[src/rtl/mem_port_arbiter_pkg.sv]
// mem_arb_types: shared types for the split instruction/data memory port
// arbiter.
//   arb_state_t : the arbiter FSM states
//   arb_port_t  : identifies the instruction or data CPU port
//   mem_req_t   : one latched downstream request (address, lanes, data, type)
//   pack_req()  : builds a mem_req_t from a port's raw request signals
package mem_arb_types;

  typedef enum logic [2:0] {
    IDLE,
    BUSY_INST,
    BUSY_DATA,
    DONE_INST,
    DONE_DATA
  } arb_state_t;

  typedef enum logic {
    PORT_INST = 1'b0,
    PORT_DATA = 1'b1
  } arb_port_t;

  typedef struct packed {
    logic [31:0] address;
    logic [3:0]  byte_enable;
    logic [31:0] wdata;
    logic        write;
  } mem_req_t;

  // A request with both strobes set is a write, so only the write strobe
  // matters when forming the request type.
  function automatic mem_req_t pack_req(input logic [31:0] address,
                                        input logic [3:0]  byte_enable,
                                        input logic [31:0] wdata,
                                        input logic        write);
    mem_req_t r;
    r.address     = address;
    r.byte_enable = byte_enable;
    r.wdata       = wdata;
    r.write       = write;
    return r;
  endfunction

endpackage

[src/rtl/mem_port_arbiter_select.sv]
// mem_arb_select: combinational winner selection between the instruction
// and data ports. Only meaningful when at least one port is pending.
//
// Configuration macro: DATA_PRIORITY_EN
//   undefined : round-robin on ties, the port other than last_grant wins
//   defined   : data wins ties unless the starvation limit has been reached
//
// Ports:
//   inst_pend  in   instruction port has a request
//   data_pend  in   data port has a request
//   at_limit   in   (DATA_PRIORITY_EN) starve counter equals its limit
//   last_grant in   (default build) port granted most recently
//   grant      out  winning port
module mem_arb_select
  import mem_arb_types::*;
(
  input  logic      inst_pend,
  input  logic      data_pend,
`ifdef DATA_PRIORITY_EN
  input  logic      at_limit,
`else
  input  arb_port_t last_grant,
`endif
  output arb_port_t grant
);

  always_comb begin
    // NOTE: the output gets a default before any branch, so no path leaves
    // it unassigned and no latch is inferred.
    grant = PORT_INST;
    if (inst_pend && data_pend) begin
`ifdef DATA_PRIORITY_EN
      grant = at_limit ? PORT_INST : PORT_DATA;
`else
      grant = (last_grant == PORT_DATA) ? PORT_INST : PORT_DATA;
`endif
    end else if (data_pend) begin
      grant = PORT_DATA;
    end
  end

endmodule

[src/rtl/mem_port_arbiter.sv]
// mem_port_arbiter: serializes the CPU's instruction and data memory ports
// onto one physical memory port. Each CPU request yields exactly one
// downstream transaction and one single-cycle *_resp pulse.
//
// Configuration macro: DATA_PRIORITY_EN (data-priority tie-break with a
// starvation limit of STARVE_LIMIT consecutive data grants).
//
// Ports:
//   clk, rst                  clock, asynchronous active-low reset
//   inst_mem_*                instruction port (address/read/write/byte_enable/
//                             wdata in, rdata/resp out)
//   data_mem_*                data port, same shape
//   pmem_address/read/write/  downstream request, held until pmem_resp
//   byte_enable/wdata
//   pmem_rdata, pmem_resp     downstream completion
module mem_port_arbiter
  import mem_arb_types::*;
#(
  parameter int STARVE_LIMIT = 4
) (
  input  logic        clk,
  input  logic        rst,
  input  logic [31:0] inst_mem_address,
  input  logic        inst_mem_read,
  input  logic        inst_mem_write,
  input  logic [3:0]  inst_mem_byte_enable,
  input  logic [31:0] inst_mem_wdata,
  output logic [31:0] inst_mem_rdata,
  output logic        inst_mem_resp,
  input  logic [31:0] data_mem_address,
  input  logic        data_mem_read,
  input  logic        data_mem_write,
  input  logic [3:0]  data_mem_byte_enable,
  input  logic [31:0] data_mem_wdata,
  output logic [31:0] data_mem_rdata,
  output logic        data_mem_resp,
  output logic [31:0] pmem_address,
  output logic        pmem_read,
  output logic        pmem_write,
  output logic [3:0]  pmem_byte_enable,
  output logic [31:0] pmem_wdata,
  input  logic [31:0] pmem_rdata,
  input  logic        pmem_resp
);

  arb_state_t state, state_next;
  arb_port_t  grant;
  mem_req_t   inst_req, data_req, win_req, cur_req;
  logic       inst_pend, data_pend, start;

  assign inst_pend = inst_mem_read | inst_mem_write;
  assign data_pend = data_mem_read | data_mem_write;
  assign start     = (state == IDLE) && (inst_pend || data_pend);

  assign inst_req = pack_req(inst_mem_address, inst_mem_byte_enable,
                             inst_mem_wdata, inst_mem_write);
  assign data_req = pack_req(data_mem_address, data_mem_byte_enable,
                             data_mem_wdata, data_mem_write);
  assign win_req  = (grant == PORT_DATA) ? data_req : inst_req;

`ifdef DATA_PRIORITY_EN
  localparam int CNT_W = $clog2(STARVE_LIMIT + 1);

  // Consecutive data grants made while the instruction port was waiting.
  logic [CNT_W-1:0] starve_cnt;

  mem_arb_select u_select (
    .inst_pend (inst_pend),
    .data_pend (data_pend),
    .at_limit  (starve_cnt == CNT_W'(STARVE_LIMIT)),
    .grant     (grant)
  );

  always_ff @(posedge clk or negedge rst) begin
    if (!rst) begin
      starve_cnt <= '0;
    end else if (start) begin
      if (grant == PORT_DATA && inst_pend) begin
        if (starve_cnt != CNT_W'(STARVE_LIMIT)) starve_cnt <= starve_cnt + CNT_W'(1);
      end else begin
        starve_cnt <= '0;
      end
    end
  end
`else
  // Reset to DATA so the first tie after reset goes to the instruction port.
  arb_port_t last_grant;

  mem_arb_select u_select (
    .inst_pend  (inst_pend),
    .data_pend  (data_pend),
    .last_grant (last_grant),
    .grant      (grant)
  );

  always_ff @(posedge clk or negedge rst) begin
    if (!rst)       last_grant <= PORT_DATA;
    else if (start) last_grant <= grant;
  end
`endif

  // NOTE: registers use non-blocking assignments so every flop updates from
  // values sampled before the edge, independent of block ordering.
  always_ff @(posedge clk or negedge rst) begin
    if (!rst) state <= IDLE;
    else      state <= state_next;
  end

  always_comb begin
    state_next = state;
    case (state)
      IDLE:      if (start) state_next = (grant == PORT_DATA) ? BUSY_DATA : BUSY_INST;
      BUSY_INST: if (pmem_resp) state_next = DONE_INST;
      BUSY_DATA: if (pmem_resp) state_next = DONE_DATA;
      DONE_INST: state_next = IDLE;
      DONE_DATA: state_next = IDLE;
      default:   state_next = IDLE;
    endcase
  end

  // The transaction is latched at grant, so a CPU that drops or changes its
  // request mid-transaction cannot disturb the downstream port.
  always_ff @(posedge clk or negedge rst) begin
    if (!rst) begin
      cur_req        <= '0;
      pmem_read      <= 1'b0;
      pmem_write     <= 1'b0;
      inst_mem_rdata <= '0;
      data_mem_rdata <= '0;
    end else begin
      case (state)
        IDLE: begin
          if (start) begin
            cur_req    <= win_req;
            pmem_write <= win_req.write;
            pmem_read  <= ~win_req.write;
          end
        end
        BUSY_INST: begin
          if (pmem_resp) begin
            inst_mem_rdata <= pmem_rdata;
            pmem_read      <= 1'b0;
            pmem_write     <= 1'b0;
          end
        end
        BUSY_DATA: begin
          if (pmem_resp) begin
            data_mem_rdata <= pmem_rdata;
            pmem_read      <= 1'b0;
            pmem_write     <= 1'b0;
          end
        end
        default: ;
      endcase
    end
  end

  assign pmem_address     = cur_req.address;
  assign pmem_byte_enable = cur_req.byte_enable;
  assign pmem_wdata       = cur_req.wdata;

  assign inst_mem_resp = (state == DONE_INST);
  assign data_mem_resp = (state == DONE_DATA);

endmodule
[config.mk]
export PLATFORM = asap7
export DESIGN_NAME = mem_port_arbiter
export DESIGN_NICKNAME = d
export VERILOG_FILES = /design/src/rtl/mem_port_arbiter_pkg.sv /design/src/rtl/mem_port_arbiter_select.sv /design/src/rtl/mem_port_arbiter.sv
export SDC_FILE = /design/constraint.sdc
export NUM_CORES = 1
export LEC_CHECK = 0
export BUFFER_PORTS_ARGS = -buffer_cell BUFx2_ASAP7_75t_R
export CAP_MARGIN = 20
export CORE_ASPECT_RATIO = 0.75
export CORE_UTILIZATION = 25
export CORNER = TC
export CTS_CLUSTER_DIAMETER = 10
export DETAILED_ROUTE_END_ITERATION = 8
export REMOVE_ABC_BUFFERS = 1
export SYNTH_ARGS = -nofsm -noshare
export SYNTH_HDL_FRONTEND = slang
export SYNTH_HIERARCHICAL = 1
export SYNTH_MINIMUM_KEEP_SIZE = 0
export SYNTH_SLANG_ARGS = --single-unit
export TNS_END_PERCENT = 5
[constraint.sdc]
# times in ps, capacitances in fF
create_clock -name clk -period 200 [get_ports clk]
set_input_delay 0 -clock clk [delete_from_list [all_inputs] [get_ports clk]]
set_output_delay 0 -clock clk [all_outputs]
set_load 1 [all_outputs]
==> results of run 1 <==
==> Yosys cell counts (2+ instances only) <==
| cell | instances |
|---|---|
| AND2x2 | 71 |
| AND3x1 | 3 |
| AND4x1 | 32 |
| AND5x1 | 32 |
| AO21x1 | 199 |
| AO21x2 | 5 |
| AO32x1 | 2 |
| BUFx2 | 49 |
| BUFx3 | 10 |
| BUFx6f | 9 |
| DFFASRHQNx1 | 138 |
| INVx1 | 141 |
| NAND2x1 | 3 |
| OA211x2 | 2 |
| OA21x2 | 69 |
| OR2x2 | 2 |
| OR4x2 | 2 |
==> logic make-up after synthesis <==
kind of cell / Yosys count / share of synthesized area (%)
AOI/OAI and AO/OA: 279 / 24.50
buffers and inverters: 211 / 11.53
and+or+nand+nor: 148 / 13.82
DFF: 138 / 49.95
xor gates and xnor gates: 1 / 0.1531
other: 1 / 0.04177
==> metrics by stage <==
| step | std cells | setup TNS, ps | hold slack, ps |
|---|---|---|---|
| 2_1_floorplan | 847 | -34491 | -26.67 |
| 3_3_place_gp | 1333 | -2353 | 22.93 |
| 6_report | 1835 | -4229 | 7.192 |
| 4_1_cts | 1654 | -3994 | -25.68 |
| 3_5_place_dp | 1333 | -2353 | 23.71 |
| 5_1_grt | 1835 | -4993 | 3.450 |
==> critical path, delay by kind of cell (launching register included) <==
family	cells	cell delay, ps
compound gates	1	32
buf+inv	2	47
flops	1	69
simple gates	2	51
==> report_power, final <==
group	switching [W]	internal, W	leakage [nW]
clock network	0.000376	0.000696	10.6
logic	0.00137	0.00161	105
registers	0.000116	0.00141	24.3
total	0.00186	0.00372	140
==> routing by layer <==
metal | track usage (%) | vias to the layer above | wire length (um)
M1 | - | 4277 | -
M2 | 17.47 | 6147 | 1245
M3 | 17.52 | 882 | 1934
M4 | 3.319 | 287 | 414
M5 | 3.223 | 2 | 275
M6 | 0 | 2 | 0
M7 | 0 | - | 2
==> cell usage in the layout (no fill, tap or decap), drive strengths merged <==
| master | count |
|---|---|
| AO32 | 2 |
| INV | 148 |
| OA211 | 2 |
| OR4 | 3 |
| OA21 | 69 |
| AOI21 | 1 |
| BUF | 853 |
| AND2 | 71 |
| AND4 | 32 |
| OR2 | 2 |
| NAND2 | 4 |
| TIEHI | 138 |
| AND3 | 3 |
| AND5 | 32 |
| OAI21 | 1 |
| AO21 | 204 |
| XOR2 | 1 |
| NOR2 | 1 |
| DFFASRHQN | 138 |
==> state kept, by name, summed over array words and instances, names as in the netlist <==
name              count
pmem_wdata           32
inst_mem_rdata       32
last_grant            1
state                 3
pmem_read             1
data_mem_rdata       32
pmem_write            1
pmem_byte_enable      4
pmem_address         32
==> final cells by class <==
| type | instances | area [sq um] |
|---|---|---|
| tie | 138 | 6.036 |
| fill | 1915 | 234.2 |
| sequential | 138 | 52.31 |
| clock buffer | 27 | 6.678 |
| clock inverter | 5 | 0.3791 |
| tap | 130 | 3.791 |
| multi-input combinational | 428 | 40.37 |
| inverter | 143 | 6.342 |
| timing repair buffer | 826 | 64.04 |
==> how the worst min path moves through the flow <==
stage,endpoint,slack (ps)
detailed placement,data_mem_rdata[24]$_DFFE_PN0P_,24
CTS,pmem_wdata[14]$_DFFE_PN0P_,-26
global route,inst_mem_rdata[26]$_DFFE_PN0P_,3
floorplan,last_grant$_DFFE_PN1P_,-27
finish,inst_mem_rdata[31]$_DFFE_PN0P_,7
global placement,data_mem_rdata[24]$_DFFE_PN0P_,23
==> timing repair <==
action / in CTS / in global routing
pin swaps: 10 / 29
setup buffers: 9 / 3
gates resized for setup: 30 / 4
gates cloned: 3 / 0
setup endpoints to repair: 140 / 140
hold endpoints to repair: 271 / 68
hold buffers: 277 / 178
==> results.toml, run 1 <==
[hold_path]
min_path_cells = 6
hp-class = "in -> reg"
hp-start = "pmem_rdata[31]"

[setup_path]
cp-start-kind = "register"
max_stage_delay_ps = 69
reg2reg_depth = 5
r2r_start = "state[1]$_DFFE_PN0P_"
arrival_ps = 298
endpoint = "pmem_wdata[0]$_DFFE_PN0P_"
critPathRequiredTime_ps = 258
criticalPathCategory = "reg -> reg"
path_max_fanout = 29
critPathLaunch = "state[1]$_DFFE_PN0P_"
slowest_stage = "DFFASRHQNx1"
r2r_end = "pmem_wdata[0]$_DFFE_PN0P_"
worst_setup_path_end_kind = "register"
crit_chain = "AND3x2 > BUFx6f > NAND2x2 > BUFx12f > OA21x2"
r2r_setup_slack_ps = -40

[drt]
firstDrtPassIters = 5
post_drt_wl_per_cell_um = 2.110
via_count = 11600
first_iter_violations = 210
drt-total-wl_um = 3872
viasPerCell = 6.320
ant_nets = 0
drc = 0

[sta]
fin_crit_ps = 240.0
fin_ws_ps = -39.98
drv_slew = 0
rsz0062_at_grt = "yes"
max-slew-margin-rel_pct = 50.42
final_hold_viol_count = 0
finalSetupViolations = 140
worst_pin_slew_ps = 158.7
finClkSkew_ps = 7.934
fmax_ghz = 4.167
fin_crit_sh_pct = 120.0

[synth]
synth.cell_area_sq_um = 104.7
ys.flop_type = "DFFASRHQNx1"
yosysSeqAreaShare_pct = 49.95
synth.distinct_cells = 26
async_flop_share_pct = 100.0
synth-warning-count = 33
yosysTopAreaCell = "DFFASRHQNx1"
synth-seq-cells = 138
syn_avg_cell_area_sq_um = 0.1346
ys_top_cells_by_area = "DFFASRHQNx1 (50%), AO21x1 (17%), OA21x2 (6.7%), AND2x2 (5.9%), INVx1 (5.9%)"
syn_inst = 778
yosysTopAreaCellShare_pct = 49.95

[placement]
preCtsSetupSlack_ps = -24.41
hpwl_um = 2321
place_area_sq_um = 137.1
routabilityCongestion = 0.5624
placement.io_buffers = 310

[grt]
grt_max_degree = 67
grt_usage_pct = 8.501
grt_pass1_vias = 10380
grt_pass1_wl_um = 5363
grt_overflow = 0

[cts]
clk_path_buf_depth = 2
clk_pin_slew_worst_paths_ps = 12
clock-sinks = 138
cts_tree = "done"
root_buffer = "BUFx8"
cts_made_buffers = 17
ctsHtreeMaxLevel = 4
clock_latency_ps = 81

[outcome]
status = "finished, violations left"
failed_checks = "negative setup slack"

[layout]
drive_gt1_share_pct = 59.65
layout.nets = 1867
final_cell_area_sq_um = 179.9
syn_to_final_growth_pct = 71.82
post-route-util_pct = 43.45
insertedDiodeCount = 0

[floorplan]
coreArea_sq_um = 414.1
ios = 311
die_width_um = 25.63
fp.dieH_um = 19.73
rows = 65
start_util_pct = 25.29
dieArea_sq_um = 505.6

[pwr]
leakage_nw = 139.9
ir_drop_v = 0.007048
fin_total_pwr_w = 0.005582
p_per_area_nw_per_um2 = 31020

[job]
maxCapViolCount = 0
(Power assumes the default switching activity.)
==> run 2, diff against run 1 <==
- CORE_MARGIN: unset -> 2
- PLACE_DENSITY: unset -> 0.58
- clock period: 200 -> 250 ps (I/O delays scaled with it)
==> results.toml, run 2 (synthesis results as in run 1) <==
[outcome]
status = "finished, violations left"
failed_checks = "negative setup slack"

[drt]
post_drt_wl_per_cell_um = 2.279
wl_m4_um = 485
first_iter_violations = 179
via_count = 11600
m2Wirelength_um = 1334
drt-total-wl_um = 4157
ant_nets = 0
drc = 0
viasPerCell = 6.359
dr_wl_m3_um = 2029
firstDrtPassIters = 4

[setup_path]
reg2reg_depth = 7
r2r_setup_slack_ps = -0.3
cp-start-kind = "register"
path_max_fanout = 43
critPathRequiredTime_ps = 308
r2r_start = "last_grant$_DFFE_PN1P_"
worst_setup_path_end_kind = "register"
arrival_ps = 308
r2r_end = "pmem_wdata[17]$_DFFE_PN0P_"
criticalPathCategory = "reg -> reg"

[pwr]
ir_drop_v = 0.006794
clkPwrFrac_pct = 19.3
leakage_nw = 137.2
p_comb_share_pct = 53.2
switchingPower_w = 0.001511
power.internal_w = 0.002926
p_per_area_nw_per_um2 = 24890
seqPwrFrac_pct = 27.5
swShare_pct = 34.06
fin_total_pwr_w = 0.004437

[sta]
finClkSkew_ps = 7.160
max-slew-margin-rel_pct = 49.90
finalSetupViolations = 1
fin_ws_ps = -0.2938
fin_crit_sh_pct = 100.1
fin_crit_ps = 250.3
final_hold_viol_count = 0
fmax_ghz = 3.995
drv_slew = 0
worst_pin_slew_ps = 160.3
rsz0062_at_grt = "yes"

[layout]
drive_gt1_share_pct = 59.39
stdcell_count = 1824
fill_cells = 1916
syn_to_final_growth_pct = 70.22
post-route-util_pct = 43.14
insertedDiodeCount = 0
layout.nets = 1856
final_common_cell = "BUFx2"
layout_common_cells = "BUFx2 (761), AO21x1 (199), INVx1 (139)"

[floorplan]
fp.dieH_um = 21.73
ios = 311
dieArea_sq_um = 600.3
die_width_um = 27.63
coreArea_sq_um = 413.2
rows = 65
start_util_pct = 25.35

[cts]
clk_pin_slew_worst_paths_ps = 13
clock-sinks = 138
clk_path_buf_depth = 2
clock_latency_ps = 80
ctsHtreeMaxLevel = 4
cts_tree = "done"
cts_made_buffers = 17
root_buffer = "BUFx8"

[grt]
grt_usage_pct = 7.458
grt_overflow = 0
grt_pass1_vias = 9694
grt_max_degree = 59
grt_pass1_wl_um = 5605

[placement]
hpwl_um = 2574
placement.io_buffers = 310
dp.cells = 1324
routabilityCongestion = 0.5496

[job]
maxCapViolCount = 0

[hold_path]
hp-class = "in -> async"
## run 2: how the worst max path moves through the flow
stage                                 from                      endpoint  slack [ps]  cells past startpoint
floorplan             state[2]$_DFFE_PN0P_         pmem_read$_DFFE_PN0P_        -330                      3
global placement    last_grant$_DFFE_PN1P_  pmem_address[20]$_DFFE_PN0P_           2                      7
detailed placement  last_grant$_DFFE_PN1P_  pmem_address[19]$_DFFE_PN0P_           2                      7
CTS                   state[0]$_DFFE_PN0P_                 inst_mem_resp           2                      5
global route          state[1]$_DFFE_PN0P_  pmem_address[29]$_DFFE_PN0P_          -4                      5
finish              last_grant$_DFFE_PN1P_    pmem_wdata[17]$_DFFE_PN0P_        -0.3                      7
## run 2: repair_timing
action	4_1_cts	5_1_grt
setup buffers	6	7
gates cloned	2	1
pin swaps	0	18
endpoints found under the hold margin	222	68
setup endpoints to repair	18	74
gates resized for setup	16	14
hold buffers	274	178
## run 2: critical path, stage by stage, from the launching register on
cell         delay [ps]
DFFASRHQNx1          54
INVx1                16
AOI21x1              17
BUFx6f               25
INVx5                11
BUFx24               25
AO21x1               32
OA21x2               22
## run 2: routing by layer
metal / track usage [%] / vias up / part of all wire (%)
M6: 0 / 0 / 0
M1: - / 4255 / -
M5: 3.135 / 0 / 7.4
M4: 3.618 / 263 / 12
M3: 14.93 / 966 / 49
M7: 0 / - / 0
M2: 14.79 / 6114 / 32
## run 2: layout make-up
type | count | area [sq um] | area share, %
clock buffer | 23 | 6.342 | 3.558
tie | 138 | 6.036 | 3.386
multi-input combinational | 428 | 40.43 | 22.68
sequential | 138 | 52.31 | 29.34
inverter | 143 | 6.459 | 3.623
tap | 130 | 3.791 | 2.126
clock inverter | 9 | 0.7144 | 0.4008
timing repair buffer | 815 | 62.18 | 34.88
## run 2: power groups by stage
stage / combinational [W] / sequential (W) / clock [W]
finish: 0.00236 / 0.00122 / 0.000857
global route: 0.00247 / 0.00123 / 0.000890
CTS: 0.00226 / 0.00122 / 0.000870
detailed placement: 0.00212 / 0.00123 / 0
global placement: 0.00211 / 0.00123 / 0
floorplan: 0.00134 / 0.00125 / 0
## run 2: metrics by stage
stage          setup WS, ps  hold WS (ps)  cell area, sq um  TNS [ps]
4_1_cts               2.144        -27.13             164.2         0
3_3_place_gp          1.758         25.38             135.9         0
5_1_grt              -4.361        0.6515             178.3    -41.98
2_1_floorplan        -330.0        -26.67             105.0    -27556
6_report            -0.2938         3.150             178.3   -0.2938
3_5_place_dp          2.217         25.65             135.9         0
==> run 3, diff against run 2 <==
--- a/config.mk
+++ b/config.mk
@@ -16,4 +16,5 @@
 export PLACE_DENSITY = 0.58
 export REMOVE_ABC_BUFFERS = 1
+export SLEW_MARGIN = 20
 export SYNTH_ARGS = -nofsm -noshare
 export SYNTH_HDL_FRONTEND = slang
@@ -21,3 +22,3 @@
 export SYNTH_MINIMUM_KEEP_SIZE = 0
 export SYNTH_SLANG_ARGS = --single-unit
-export TNS_END_PERCENT = 5
+export TNS_END_PERCENT = 30
==> constraint.sdc (replaced) <==
# times in ps, capacitances in fF
create_clock -name clk -period 250 [get_ports clk]
set_input_delay 37.5 -clock clk [delete_from_list [all_inputs] [get_ports clk]]
set_output_delay 37.5 -clock clk [all_outputs]
set_load 1 [all_outputs]
==> results.toml, run 3 (synthesis results as in run 1) <==
[sta]
fin_ws_ps = -28.03
fmax_ghz = 3.597
final_hold_viol_count = 0
worst_pin_slew_ps = 136.1
fin_crit_ps = 278.0
fin_crit_sh_pct = 111.2
drv_slew = 0
max-slew-margin-rel_pct = 57.47
finalSetupViolations = 10
rsz0062_at_grt = "yes"
finClkSkew_ps = 6.049

[layout]
seq_area_sq_um = 52.31
drive_gt1_share_pct = 49.89
layout.nets = 1536
multi_input_area_sq_um = 40.56
final_common_cell = "BUFx2"
insertedDiodeCount = 0
syn_to_final_growth_pct = 51.02
post-route-util_pct = 38.28
fill_cells = 2064
final_cell_area_sq_um = 158.2
layout_common_cells = "BUFx2 (412), AO21x1 (199), INVx1 (138), DFFASRHQNx1 (138), TIEHIx1 (138)"

[drt]
ant_nets = 0
firstDrtPassIters = 4
first_iter_violations = 178
via_count = 9817
post_drt_wl_per_cell_um = 2.504
drt-total-wl_um = 3764
viasPerCell = 6.532
drc = 0

[setup_path]
critPathRequiredTime_ps = 213
cp-start-kind = "register"
path_max_fanout = 2
critPathLaunch = "state[1]$_DFFE_PN0P_"
worst_setup_path_end_kind = "output port"
r2r_start = "state[1]$_DFFE_PN0P_"
criticalPathCategory = "reg -> out"
arrival_ps = 241

[outcome]
status = "finished, violations left"
failed_checks = "negative setup slack"

[hold_path]
hp-class = "in -> reg"
hp-start = "inst_mem_wdata[5]"

[grt]
grt_overflow = 0
grt_pass1_wl_um = 5306
grt_pass1_vias = 8993
grt_max_degree = 40
grt_usage_pct = 7.108

[floorplan]
start_util_pct = 25.35
coreArea_sq_um = 413.2
ios = 311
fp.dieH_um = 21.73
dieArea_sq_um = 600.3
die_width_um = 27.63
rows = 65

[pwr]
power.internal_w = 0.003075
p_per_area_nw_per_um2 = 28960
swShare_pct = 32.87
seqPwrFrac_pct = 26.7
ir_drop_v = 0.008924
leakage_nw = 122.3
clkPwrFrac_pct = 19.2
switchingPower_w = 0.001506
p_comb_share_pct = 54.1

[cts]
clk_pin_slew_worst_paths_ps = 13
clk_path_buf_depth = 2
root_buffer = "BUFx8"
clock-sinks = 138
cts_made_buffers = 17
clock_latency_ps = 79
ctsHtreeMaxLevel = 4
cts_tree = "done"

[placement]
hpwl_um = 2644
place_area_sq_um = 137.4
routabilityCongestion = 0.5544
placement.io_buffers = 310

[job]
maxCapViolCount = 0
[run 3: cell count changes in the layout (fill, tap and decap cells not counted), sizes merged]
cell   delta
NAND2     +1
INV       -5
BUF     -317
[run 3: metal layers]
layer / GRT usage (%) / part of all wire, % / wire [um] / vias up
M7: 0 / 0 / 0 / -
M4: 3.432 / 11 / 414 / 260
M5: 3.096 / 6.9 / 260 / 0
M2: 14.78 / 37 / 1394 / 5231
M6: 0 / 0 / 0 / 0
M3: 13.60 / 45 / 1695 / 711
M1: - / - / - / 3615
[run 3: timing repair]
action	in CTS	in global routing
pin swaps	14	24
gates resized for setup	14	52
cloned	2	14
hold endpoints to repair	154	0
setup endpoints to repair	8	108
hold buffers	102	0
setup buffers	5	13
[run 3: power groups by stage]
stage | Sequential, W | Clock [W] | Combinational [W]
4_1_cts | 0.00122 | 0.000891 | 0.00224
2_1_floorplan | 0.00125 | 0 | 0.00134
3_5_place_dp | 0.00123 | 0 | 0.00215
6_report | 0.00122 | 0.000878 | 0.00248
3_3_place_gp | 0.00123 | 0 | 0.00215
5_1_grt | 0.00124 | 0.000913 | 0.00261
[run 3: critical path, stage by stage, from the launching register on]
cell and delay (ps):
DFFASRHQNx1 61, BUFx3 28, INVx4 8, BUFx6f 16
AND3x1 27, BUFx3 19
[run 3: worst paths after layout]
check / slack (ps) / cells after the start / end
worst max register to register: -2 / 7 / inst_mem_rdata[24]$_DFFE_PN0P_
worst min-delay path: 4 / 3 / pmem_wdata[5]$_DFFE_PN0P_
min in group asynchronous: 15 / 4 / last_grant$_DFFE_PN1P_
worst max-delay path: -28 / 5 / inst_mem_resp
max in group asynchronous: 141 / 5 / inst_mem_rdata[8]$_DFFE_PN0P_
worst min register to register: 69 / 2 / inst_mem_rdata[24]$_DFFE_PN0P_
[run 3: final cells by class]
type                            count  share of cell area, %
Inverter                          143                  4.093
Tie cell                          138                  3.816
Sequential cell                   138                  33.08
Tap cell                          130                  2.397
Multi-Input combinational cell    429                  25.65
Timing Repair Buffer              494                  26.39
Clock inverter                      4                 0.1936
Clock buffer                       27                  4.388
[run 3: per-stage QoR]
stage / std cells / hold slack, ps / total power [W] / TNS [ps] / worst slack [ps]
finish: 1503 / 3.532 / 0.004580 / -60.52 / -28.03
global route: 1503 / 0.3086 / 0.004761 / -309.2 / -39.45
CTS: 1476 / 0.3959 / 0.004354 / -105.7 / -31.08
detailed placement: 1336 / 59.84 / 0.003388 / 0 / 0.1113
global placement: 1336 / 58.90 / 0.003380 / 0 / 0.09615
floorplan: 847 / 10.83 / 0.002589 / -27585 / -330.0
